### config.mk
export PLATFORM = asap7
export DESIGN_NAME = vote_result_tx
export DESIGN_NICKNAME = d
export VERILOG_FILES = /design/src/rtl/vm_pkg.sv /design/src/rtl/uart_tx_byte.sv /design/src/rtl/vote_result_tx.sv
export SDC_FILE = /design/constraint.sdc
export NUM_CORES = 1
export LEC_CHECK = 0
export BUFFER_PORTS_ARGS = -buffer_cell BUFx2_ASAP7_75t_R
export CORE_MARGIN = 1
export CORE_UTILIZATION = 54
export CORNER = TC
export DETAILED_ROUTE_END_ITERATION = 16
export GPL_ROUTABILITY_DRIVEN = 0
export PLACE_DENSITY = 0.75
export SLEW_MARGIN = 40
export SYNTH_ARGS = -nofsm -noshare
export SYNTH_HDL_FRONTEND = slang
export SYNTH_SLANG_ARGS = --single-unit
### constraint.sdc
# times in ps, capacitances in fF
create_clock -name clock -period 450 [get_ports clock]
set_input_delay 112.5 -clock clock [delete_from_list [all_inputs] [get_ports clock]]
set_output_delay 112.5 -clock clock [all_outputs]
set_load 10 [all_outputs]
### src/rtl/vm_pkg.sv
// Shared voting-machine definitions: frame constants, candidate count and the
// state types used by the result transmitter and its byte serializer.
package vm_pkg;

    localparam int unsigned VM_BYTE_W      = 8;
    localparam logic [7:0]  VM_HDR         = 8'hA5;
    localparam int unsigned VM_FRAME_BYTES = 6;
    localparam int unsigned VM_NUM_CAND    = 4;

    // Result transmitter sequencing states
    typedef enum logic [2:0] {
        ST_IDLE,
        ST_LOAD,
        ST_START_BIT,
        ST_DATA_BITS,
        ST_STOP_BIT,
        ST_NEXT,
        ST_DONE
    } vm_tx_state_t;

    // Byte serializer line phases
    typedef enum logic [1:0] {
        SER_IDLE,
        SER_START,
        SER_DATA,
        SER_STOP
    } vm_ser_phase_t;

    // Running frame checksum: 8-bit add, carry discarded
    function automatic logic [7:0] vm_csum_add(input logic [7:0] acc, input logic [7:0] b);
        return acc + b;
    endfunction

endpackage

### src/rtl/uart_tx_byte.sv
// UART 8N1 byte serializer: start bit, 8 data bits LSB first, stop bit.
// Ports:
//   clock, reset   - system clock, async active-high reset
//   load           - one-cycle request; the byte on data starts on the next edge
//   data[7:0]      - byte to send, captured on load
//   tx             - serial line, idles high
//   byte_done      - one-cycle pulse two cycles before the stop bit ends, so a
//                    registered load from the sequencer lands with zero gap
module uart_tx_byte #(
    parameter int unsigned CLKS_PER_BIT = 10
) (
    input  logic       clock,
    input  logic       reset,
    input  logic       load,
    input  logic [7:0] data,
    output logic       tx,
    output logic       byte_done
);
    import vm_pkg::*;

    localparam int unsigned CNT_W         = (CLKS_PER_BIT > 1) ? $clog2(CLKS_PER_BIT) : 1;
    localparam logic [CNT_W-1:0] CNT_LAST = CNT_W'(CLKS_PER_BIT - 1);
    // With at least 3 clocks per bit the third-to-last cycle of the byte is
    // inside the stop bit; with 2 it is the last cycle of data bit 7.
    localparam bit EARLY_IN_STOP          = (CLKS_PER_BIT >= 3);
    localparam logic [CNT_W-1:0] CNT_EARLY = EARLY_IN_STOP ? CNT_W'(CLKS_PER_BIT - 3) : CNT_LAST;

    vm_ser_phase_t    phase;
    logic [CNT_W-1:0] baud_cnt;
    logic [2:0]       bit_idx;
    logic [7:0]       shreg;
    logic             bit_end;
    logic             pre_done;

    // Bit-period end and the cycle that precedes the byte_done pulse
    always_comb begin
        bit_end = (baud_cnt == CNT_LAST);
        if (EARLY_IN_STOP) begin
            pre_done = (phase == SER_STOP) && (baud_cnt == CNT_EARLY);
        end else begin
            pre_done = (phase == SER_DATA) && (bit_idx == 3'd7) && bit_end;
        end
    end

    // Baud counter, bit index and shift register
    always_ff @(posedge clock or posedge reset) begin
        if (reset) begin
            phase     <= SER_IDLE;
            baud_cnt  <= '0;
            bit_idx   <= '0;
            shreg     <= '0;
            tx        <= 1'b1;
            byte_done <= 1'b0;
        end else if (load) begin
            phase     <= SER_START;
            baud_cnt  <= '0;
            bit_idx   <= '0;
            shreg     <= data;
            tx        <= 1'b0;
            byte_done <= 1'b0;
        end else begin
            byte_done <= pre_done;
            if (phase != SER_IDLE) begin
                baud_cnt <= bit_end ? '0 : baud_cnt + 1'b1;
            end
            case (phase)
                SER_IDLE: begin
                    tx <= 1'b1;
                end
                SER_START: begin
                    if (bit_end) begin
                        phase <= SER_DATA;
                        tx    <= shreg[0];
                    end
                end
                SER_DATA: begin
                    if (bit_end) begin
                        if (bit_idx == 3'd7) begin
                            phase   <= SER_STOP;
                            bit_idx <= '0;
                            tx      <= 1'b1;
                        end else begin
                            bit_idx <= bit_idx + 3'd1;
                            shreg   <= {1'b0, shreg[7:1]};
                            tx      <= shreg[1];
                        end
                    end
                end
                SER_STOP: begin
                    if (bit_end) begin
                        phase <= SER_IDLE;
                    end
                end
                default: begin
                    phase <= SER_IDLE;
                    tx    <= 1'b1;
                end
            endcase
        end
    end

endmodule

### src/rtl/vote_result_tx.sv
// Voting machine result transmitter. On start in result mode it snapshots the
// four tallies and sends A5, count1..count4, checksum as UART 8N1 on tx.
// Ports:
//   clock, reset      - system clock, async active-high reset
//   mode              - 1 = result mode; requests accepted only then
//   start             - transmission request, sampled on the rising edge
//   count1..count4    - candidate tallies
//   tx                - UART line, idles high
//   busy              - high from frame acceptance to end of last stop bit
//   done              - one-cycle pulse after the frame completes
module vote_result_tx #(
    parameter int unsigned CLKS_PER_BIT = 10
) (
    input  logic       clock,
    input  logic       reset,
    input  logic       mode,
    input  logic       start,
    input  logic [7:0] count1,
    input  logic [7:0] count2,
    input  logic [7:0] count3,
    input  logic [7:0] count4,
    output logic       tx,
    output logic       busy,
    output logic       done
);
    import vm_pkg::*;

    localparam int unsigned CNT_W         = (CLKS_PER_BIT > 1) ? $clog2(CLKS_PER_BIT) : 1;
    localparam logic [CNT_W-1:0] CNT_LAST = CNT_W'(CLKS_PER_BIT - 1);
    localparam logic [2:0] LAST_BYTE      = 3'(VM_FRAME_BYTES - 1);

    vm_tx_state_t         state;
    logic [VM_BYTE_W-1:0] snap [VM_NUM_CAND];
    logic [VM_BYTE_W-1:0] csum;
    logic [VM_BYTE_W-1:0] data;
    logic [2:0]           byte_idx;
    logic [2:0]           bit_idx;
    logic [CNT_W-1:0]     baud_cnt;
    logic                 load;
    logic                 byte_done;
    logic [2:0]           next_idx;
    logic [VM_BYTE_W-1:0] next_tally;

    // Tally feeding byte n+1 is snapshot entry n
    always_comb begin
        next_idx   = byte_idx + 3'd1;
        next_tally = snap[byte_idx[1:0]];
    end

    uart_tx_byte #(
        .CLKS_PER_BIT(CLKS_PER_BIT)
    ) u_ser (
        .clock    (clock),
        .reset    (reset),
        .load     (load),
        .data     (data),
        .tx       (tx),
        .byte_done(byte_done)
    );

    // Byte sequencing, snapshot and checksum. The next byte is handed to the
    // serializer on byte_done so its start bit follows the stop bit directly.
    always_ff @(posedge clock or posedge reset) begin
        if (reset) begin
            state    <= ST_IDLE;
            for (int i = 0; i < int'(VM_NUM_CAND); i++) begin
                snap[i] <= '0;
            end
            csum     <= '0;
            data     <= '0;
            byte_idx <= '0;
            bit_idx  <= '0;
            baud_cnt <= '0;
            load     <= 1'b0;
            busy     <= 1'b0;
            done     <= 1'b0;
        end else begin
            load <= 1'b0;
            done <= 1'b0;
            case (state)
                ST_IDLE: begin
                    if (start && mode && !busy) begin
                        state <= ST_LOAD;
                    end
                end
                ST_LOAD: begin
                    snap[0]  <= count1;
                    snap[1]  <= count2;
                    snap[2]  <= count3;
                    snap[3]  <= count4;
                    csum     <= VM_HDR;
                    data     <= VM_HDR;
                    load     <= 1'b1;
                    busy     <= 1'b1;
                    byte_idx <= '0;
                    bit_idx  <= '0;
                    baud_cnt <= '0;
                    state    <= ST_START_BIT;
                end
                ST_START_BIT: begin
                    if (baud_cnt == CNT_LAST) begin
                        baud_cnt <= '0;
                        state    <= ST_DATA_BITS;
                    end else begin
                        baud_cnt <= baud_cnt + 1'b1;
                    end
                end
                ST_DATA_BITS: begin
                    if (baud_cnt == CNT_LAST) begin
                        baud_cnt <= '0;
                        if (bit_idx == 3'd7) begin
                            bit_idx <= '0;
                            state   <= ST_STOP_BIT;
                        end else begin
                            bit_idx <= bit_idx + 3'd1;
                        end
                    end else begin
                        baud_cnt <= baud_cnt + 1'b1;
                    end
                end
                ST_STOP_BIT: begin
                    if (byte_done) begin
                        state <= ST_NEXT;
                        if (byte_idx != LAST_BYTE) begin
                            load <= 1'b1;
                            if (next_idx == LAST_BYTE) begin
                                data <= csum;
                            end else begin
                                data <= next_tally;
                                csum <= vm_csum_add(csum, next_tally);
                            end
                        end
                    end
                end
                ST_NEXT: begin
                    if (byte_idx == LAST_BYTE) begin
                        byte_idx <= '0;
                        busy     <= 1'b0;
                        done     <= 1'b1;
                        state    <= ST_DONE;
                    end else begin
                        byte_idx <= next_idx;
                        state    <= ST_START_BIT;
                    end
                end
                ST_DONE: begin
                    state <= ST_IDLE;
                end
                default: begin
                    state <= ST_IDLE;
                end
            endcase
        end
    end

endmodule

==> results of run 1 <==
[metal layers]
| layer | track usage [%] | routed length [um] | up-vias |
|---|---|---|---|
| M5 | 3.340 | 40 | 0 |
| M4 | 2.103 | 92 | 40 |
| M3 | 17.59 | 608 | 244 |
| M6 | 0 | 0 | 0 |
| M2 | 20.25 | 469 | 2702 |
| M7 | 0 | 0 | - |
| M1 | - | - | 1827 |
[cells by family (layout without fill, tap and decap cells)]
group	Yosys count	count (layout)	share of synthesized area, %
AOI/OAI and AO/OA	160	160	26.08
and+or+nand+nor	156	156	19.91
DFF	83	83	45.17
buffers and inverters	80	118	6.385
adders and majority gates	6	6	1.235
xor gates and xnor gates	5	5	1.151
other	1	83	0.06280
[registers in the layout (all words and copies together) (netlist names)]
register	cells
data	8
done	1
busy	1
snap	32
u_ser.baud_cnt	4
csum	8
byte_idx	3
load	1
state	3
bit_idx	3
baud_cnt	4
u_ser.tx	1
u_ser.shreg	8
u_ser.bit_idx	3
u_ser.byte_done	1
u_ser.phase	2
[Yosys cell counts (3+ instances only)]
cell / instances
OAI21x1: 9
NAND2x1: 50
OA21x2: 51
INVx2: 3
AO211x2: 4
AO22x1: 5
AND3x1: 23
AOI22x1: 6
NOR2x1: 17
OR3x1: 18
AO32x1: 6
AOI21x1: 9
OA211x2: 16
AO21x1: 42
AND4x1: 6
INVx1: 52
DFFASRHQNx1: 83
BUFx2: 21
AND2x2: 21
XNOR2x2: 3
MAJx2: 5
OR2x2: 17
[repair_timing]
action | CTS | global route
resized for setup | 0 | 0
endpoints found under the setup margin | 1 | 0
setup buffers | 2 | 0
hold endpoints to repair | 0 | 0
[path summary, 6_finish.rpt]
path,endpoint,slack (ps),cells past startpoint
min in group clock,data[5],56,1
max,csum[7],12,9
max in group asynchronous,snap[3],311,3
min reg2reg,data[5],56,1
min,u_ser.baud_cnt[1],49,2
max reg2reg,csum[7],12,9
[power breakdown]
group	internal (mW)	switching [mW]
registers	0.315	0.0735
clock network	0.0599	0.0700
logic	0.335	0.330
[cell type report]
class | count | share of cell area (%)
multi-input combinational | 327 | 42.62
sequential | 83 | 39.80
timing repair buffer | 49 | 4.869
tie | 83 | 4.592
inverter | 55 | 3.117
tap | 82 | 3.025
clock buffer | 13 | 1.863
clock inverter | 1 | 0.1107
[worst register-to-register path, stage delays in order, from the launching register on]
cell and delay (ps):
DFFASRHQNx1 94, BUFx3 44, INVx1 45, AO211x2 45, OA21x2 29, XNOR2x2 39
OA211x2 44, AOI211x1 26, OA31x2 34, OA22x2 22
[metrics by stage]
step	util (%)	TNS (ps)	power, mW
floorplan	-	0	0.9974
global placement	61.89	0	1.040
detailed placement	61.89	-1.058	1.051
CTS	63.27	0	1.184
global route	63.27	0	1.229
finish	63.27	0	1.183
==> impl_metrics.ini, run 1 <==
[sta]
setup_viol = 0
clock.fmax_ghz = 2.284
fin_crit_ps = 437.9
relSlewSlack_pct = 48.77
fin_crit_sh_pct = 97.30
clock-skew-final_ps = 5.185
hold_viol = 0
finalWorstSetupSlack_ps = 12.15
holdWs_ps = 49.36
worstMarginPinSlew_ps = 163.9
grt_setup_unrepaired = false
final_max_slew_viol_count = 0

[place]
dp_worst_setup_slack_ps = -1.058
dpl_cell_area_um2 = 77.32
io_buffers = 38
hpwlAfterDp_um = 910.5
dp_cells = 677

[routing]
firstDrtPassIters = 3
wl_per_cell_um = 1.747
drt_iter0_drc = 134
ant_nets = 0
drcViolationCount = 0
vias_per_cell = 6.945
vias = 4813
drt_wl_total_um = 1211

[cts]
numCtsBuffers = 9
htreeDepth = 3
cts_tree = built
cts_root_buffer = BUFx4
clk_latency_ps = 65
cts_hold_buf = 0
cts_buffer_depth = 2
clock_sinks = 83
clk_pin_slew_worst_paths_ps = 24

[grt]
grt_pass1_wl_um = 2053
grt_use_total_pct = 8.787
grt_pass1_vias = 4471
grt_max_degree = 76
grt_overflow = 0

[power_and_ir_drop]
power_density_nw_per_um2 = 14970
p_leak_nw = 54.32
vdd_drop_max_v = 0.009973

[worst_setup_path]
slowest_stage = DFFASRHQNx1
crit_path_start_kind = flop
critPathRequiredTime_ps = 497
path_delay_family = compound AO/OA/AOI/OAI gates
worst-path-buf-inv = 2
rr_startpoint = byte_idx[1]
crit_start = byte_idx[1]
crit_type = flop to flop
crit_fanout = 11
arrival_ps = 485
worstSetupEndpointType = flop
cp_slowest_stage_delay_ps = 94
crit_chain = BUFx3, INVx1, AO211x2, OA21x2, XNOR2x2, OA211x2, AOI211x1, OA31x2, OA22x2

[synthesis]
synth-seq-area-share_pct = 45.17
ys_ff_latch = 83
yosysTopAreaCell = DFFASRHQNx1
synth_cells = 491
synthTopCellsByArea = DFFASRHQNx1, OA21x2, NAND2x1, AO21x1, INVx1
synthArstFlopShare_pct = 100.0
yosysTopAreaCellShare_pct = 45.17
synth_area_um2 = 69.65
synth_flop_cell = DFFASRHQNx1
postSynthAreaPerCell_um2 = 0.1419
yosysWarnings = 1
synth_cell_types = 37

[status]
status = finished, final reports clean

[cells_and_area]
antenna_cells = 0
register_area_um2 = 31.46
layout.cells.non_filler = 693
layout-drive-gt1-share_pct = 31.10
final_cell_mix = DFFASRHQNx1, TIEHIx1, INVx1, OA21x2, NAND2x1
multi_input_area_um2 = 33.69
final_nets = 645
fillerInstances = 667
area_growth_pct = 13.50
finish.instance_area_um2 = 79.05

[hold_path]
hold_path_class = input port to asynchronous set/reset pin

[die]
die_w_um = 13.36
rows = 41
core_area_um2 = 124.9
ios = 39
die-height_um = 13.36
initial_utilization_pct = 55.75
die_area_um2 = 178.4

[job]
maxCapViolCount = 0
Power figures use the tool's default switching activity.
==> run 2: changes to the inputs <==
Settings changed: GPL_TIMING_DRIVEN set to 0.
Clock period 450 ps to 457 ps, I/O delays scaled along.
==> run 2 against run 1 <==
Effect of this change:
- global-route usage up 0.37 points
- setup slack better by 1.6 ps
- clock power up 7%
- largest power group unchanged
- sequential share of layout area down 0.93 points
- sequential power down 4%
- core utilization up 1.5 points
- clock skew down 0.54 ps
- wire length up 2.7%
- sequential cell count unchanged
- fmax down 1.2%
- critical endpoint is now csum[6]
- total power up 0.72%
==> impl_metrics.ini, run 2 (synthesis results as in run 1) <==
[status]
status = finished, final reports clean

[routing]
wl_per_cell_um = 1.747
drcViolationCount = 0
ant_nets = 0
firstDrtPassIters = 4
vias = 4834
drt_wl_total_um = 1244
vias_per_cell = 6.789
drt_iter0_drc = 141

[hold_path]
hold_path_class = input port to asynchronous set/reset pin

[cells_and_area]
largest_reg_flops = 32
final_nets = 662
layout-drive-gt1-share_pct = 33.17
area_growth_pct = 16.22
finish.instance_area_um2 = 80.95
final_cell_mix = DFFASRHQNx1, TIEHIx1, BUFx2, INVx1, OA21x2
fillerInstances = 685
antenna_cells = 0
largest_register = snap

[grt]
grt_use_total_pct = 9.158
globalRoutem2Util_pct = 21.73
use_m3_pct = 18.02
grt_overflow = 0
busiest_layer = M2
grt_max_degree = 36
grt_pass1_wl_um = 2140
grt.m4_usage_pct = 2.417
grt_pass1_vias = 4674

[worst_setup_path]
rrSetupSlack_ps = 14
rr_startpoint = byte_idx[1]
worstSetupEndpointType = flop
crit_chain = BUFx6f, NAND2x1, OA211x2, OA21x2, BUFx6f, FAx1, AND2x2, AOI221x1, AO21x1, AO21x1, OA31x2, OA211x2, AO221x1
r2r_cells = 13
cp_slowest_stage_delay_ps = 73
reg2reg_to = csum[6]
worst-path-buf-inv = 2
critPathRequiredTime_ps = 519
crit_path_start_kind = flop
crit_fanout = 10
path_delay_family = compound AO/OA/AOI/OAI gates
arrival_ps = 505
crit_type = flop to flop
slowest_stage = DFFASRHQNx1

[sta]
hold_viol = 0
setup_viol = 0
fin_crit_ps = 443.2
clock-skew-final_ps = 4.647
worstMarginPinSlew_ps = 64.87
fin_setup_tns_ps = 0
relSlewSlack_pct = 79.73
fin_crit_sh_pct = 96.99
clock.fmax_ghz = 2.256
grt_setup_unrepaired = false
final_max_slew_viol_count = 0

[cts]
ctsResizeCount = 0
clk_latency_ps = 66
cts_root_buffer = BUFx4
cts_buffer_depth = 2
clock_sinks = 83
cts_tree = built
clk_pin_slew_worst_paths_ps = 28
numCtsBuffers = 9
htreeDepth = 3

[place]
io_buffers = 38
dpl_cell_area_um2 = 79.08
hpwlAfterDp_um = 955.1

[die]
initial_utilization_pct = 55.75
die-height_um = 13.36
ios = 39
die_area_um2 = 178.4
core_area_um2 = 124.9
rows = 41
die_w_um = 13.36

[power_and_ir_drop]
p_leak_nw = 57.16
vdd_drop_max_v = 0.007932
power_density_nw_per_um2 = 14720

[job]
maxCapViolCount = 0
-- run 2: metrics by stage --
stage          setup slack, ps  hold slack [ps]  power [mW]  util, %  std cells
2_1_floorplan            25.72            54.29      0.9821        -        573
6_report                 13.75            51.10       1.192    64.79        712
3_5_place_dp             14.70            57.62       1.055    63.30        695
3_3_place_gp            -66.28            56.59       1.044    62.75        693
5_1_grt                  1.123            47.50       1.241    64.79        712
4_1_cts                  11.25            50.50       1.191    64.72        711
-- run 2: what timing repair did --
action,CTS,global route
setup endpoints to repair,0,1
endpoints found under the hold margin,0,0
setup buffers,0,1
hold buffers,0,0
-- run 2: area by class of cell --
cell class	instances	area (um2)	area share (%)
inverter	55	2.493	3.080
multi-input combinational	327	33.69	41.62
clock inverter	4	0.3791	0.4683
clock buffer	12	1.400	1.729
timing repair buffer	41	3.499	4.323
tie	83	3.630	4.485
tap	82	2.391	2.954
buffer	25	1.997	2.468
sequential	83	31.46	38.87
-- run 2: power breakdown --
| group | switching (mW) | internal [mW] |
|---|---|---|
| clock | 0.0786 | 0.0608 |
| sequential | 0.0623 | 0.310 |
| combinational | 0.338 | 0.342 |
-- run 2: metal layers --
metal	vias to the layer above	wire length (um)
M7	-	0
M6	0	0
M5	0	33
M4	31	99
M3	239	623
M2	2701	488
M1	1863	-
-- run 2: worst max path at each step --
| stage | endpoint | cells past startpoint | startpoint | slack, ps |
|---|---|---|---|---|
| 3_5_place_dp | csum[6] | 12 | byte_idx[0] | 15 |
| 3_3_place_gp | u_ser.tx | 2 | reset | -66 |
| 5_1_grt | csum[6] | 13 | byte_idx[1] | 1 |
| 6_report | csum[6] | 13 | byte_idx[1] | 14 |
| 2_1_floorplan | u_ser.tx | 1 | reset | 26 |
| 4_1_cts | csum[6] | 12 | byte_idx[0] | 11 |
==> run 3: changes to the inputs <==
Settings changed: SETUP_SLACK_MARGIN set to 15.0.
==> run 3 against run 2 <==
Effect of this change:
- critical path type unchanged
- first-iteration DRC count shrank 5.0%
- fmax rose by 4.2%
- highest routed layer unchanged
- cell count rose by 0.42%
- total power up 0.75%
- sequential cell count unchanged
- largest power group unchanged
- die area stayed put
- clock power about the same
- sequential share of layout area down 0.13 points
==> impl_metrics.ini, run 3 (synthesis results as in run 1) <==
[routing]
drt_wl_total_um = 1246
drt_iter0_drc = 134
vias = 4840
wl_per_cell_um = 1.743
drcViolationCount = 0
vias_per_cell = 6.769
ant_nets = 0
firstDrtPassIters = 4

[worst_setup_path]
crit_start = byte_idx[1]
critPathRequiredTime_ps = 519
crit_path_start_kind = flop
path_delay_family = compound AO/OA/AOI/OAI gates
cp_slowest_stage_delay_ps = 72
slowest_stage = DFFASRHQNx1
worst-path-buf-inv = 2
crit_fanout = 10
crit_type = flop to flop
rrSetupSlack_ps = 32
arrival_ps = 487
crit_chain = BUFx6f, NAND2x1, OA211x2, OA21x2, BUFx6f, FAx1, AND2x2, AOI221x1, AO21x2, AO21x1, OA31x2, OA211x2, AO221x1
reg2reg_to = csum[6]
rr_startpoint = byte_idx[1]
worstSetupEndpointType = flop
r2r_cells = 13

[cts]
cts_buffer_depth = 2
clk_latency_ps = 65
htreeDepth = 3
cts_tree = built
numCtsBuffers = 9
clock_sinks = 83
cts_root_buffer = BUFx4
cts_hold_buf = 0
clk_pin_slew_worst_paths_ps = 27

[sta]
clock.fmax_ghz = 2.352
clock-skew-final_ps = 4.159
worstMarginPinSlew_ps = 64.72
fin_setup_tns_ps = 0
final_max_slew_viol_count = 0
relSlewSlack_pct = 79.77
grt_setup_unrepaired = false
setup_viol = 0
fin_crit_sh_pct = 93.05
finalWorstSetupSlack_ps = 31.76
hold_viol = 0
fin_crit_ps = 425.2

[cells_and_area]
finish.instance_area_um2 = 81.23
fillerInstances = 684
multi_input_area_um2 = 33.71
layout-drive-gt1-share_pct = 33.65
register_area_um2 = 31.46
largest_register = snap
final_cell_mix = DFFASRHQNx1, TIEHIx1, BUFx2, INVx1, OA21x2
largest_reg_flops = 32
antenna_cells = 0
finish.utilization_pct = 65.01
area_growth_pct = 16.62
final_nets = 665

[grt]
grt_pass1_vias = 4687
grt_max_degree = 36
grt_overflow = 0
grt_pass1_wl_um = 2144
grt_use_total_pct = 9.174

[die]
die_area_um2 = 178.4
die_w_um = 13.36
initial_utilization_pct = 55.75
die-height_um = 13.36
ios = 39
core_area_um2 = 124.9
rows = 41

[power_and_ir_drop]
p_leak_nw = 57.70
power_density_nw_per_um2 = 14780
vdd_drop_max_v = 0.007924

[status]
status = finished, final reports clean

[job]
maxCapViolCount = 0

[place]
io_buffers = 38
dpl_cell_area_um2 = 79.08
dp_worst_setup_slack_ps = 14.70
hpwlAfterDp_um = 955.1

[hold_path]
hold_path_class = input port to asynchronous set/reset pin
run 3: cell type report:
cell class / instances / share of cell area, %
buffer: 25 / 2.459
clock buffer: 12 / 1.723
clock inverter: 4 / 0.4667
inverter: 55 / 3.069
multi-input combinational: 327 / 41.50
sequential: 83 / 38.74
tap: 82 / 2.944
tie: 83 / 4.470
timing repair buffer: 44 / 4.631
run 3: layer usage:
layer | vias to the layer above | share of wire [%] | global-route usage [%] | wire (um)
M3 | 239 | 50 | 18.06 | 621
M5 | 0 | 2.8 | 2.968 | 35
M7 | - | 0 | 0 | 0
M4 | 34 | 7.8 | 2.417 | 97
M1 | 1869 | - | - | -
M6 | 0 | 0 | 0 | 0
M2 | 2698 | 40 | 21.77 | 493
run 3: power by group:
group	internal (mW)	leakage [nW]	switching, mW
Sequential	0.310	14.5	0.0623
Combinational	0.348	41.0	0.341
Clock	0.0608	2.22	0.0784
run 3: worst max-delay path by stage:
| stage | to | slack, ps | cells after the start |
|---|---|---|---|
| 6_report | csum[6] | 32 | 13 |
| 5_1_grt | csum[6] | 21 | 13 |
| 4_1_cts | csum[6] | 17 | 13 |
| 3_5_place_dp | csum[6] | 15 | 12 |
| 3_3_place_gp | u_ser.tx | -66 | 2 |
| 2_1_floorplan | u_ser.tx | 26 | 1 |
run 3: timing repair:
| item | 4_1_cts | 5_1_grt |
|---|---|---|
| setup endpoints to repair | 1 | 1 |
| gates resized for setup | 0 | 1 |
| setup buffers | 3 | 1 |
| pin swaps | 0 | 1 |
run 3: metrics by stage:
step | hold slack, ps | cells | power (mW)
6_report | 51.71 | 715 | 1.201
3_5_place_dp | 57.62 | 695 | 1.055
5_1_grt | 47.50 | 715 | 1.249
3_3_place_gp | 56.59 | 693 | 1.044
4_1_cts | 50.50 | 714 | 1.195
2_1_floorplan | 54.29 | 573 | 0.9821
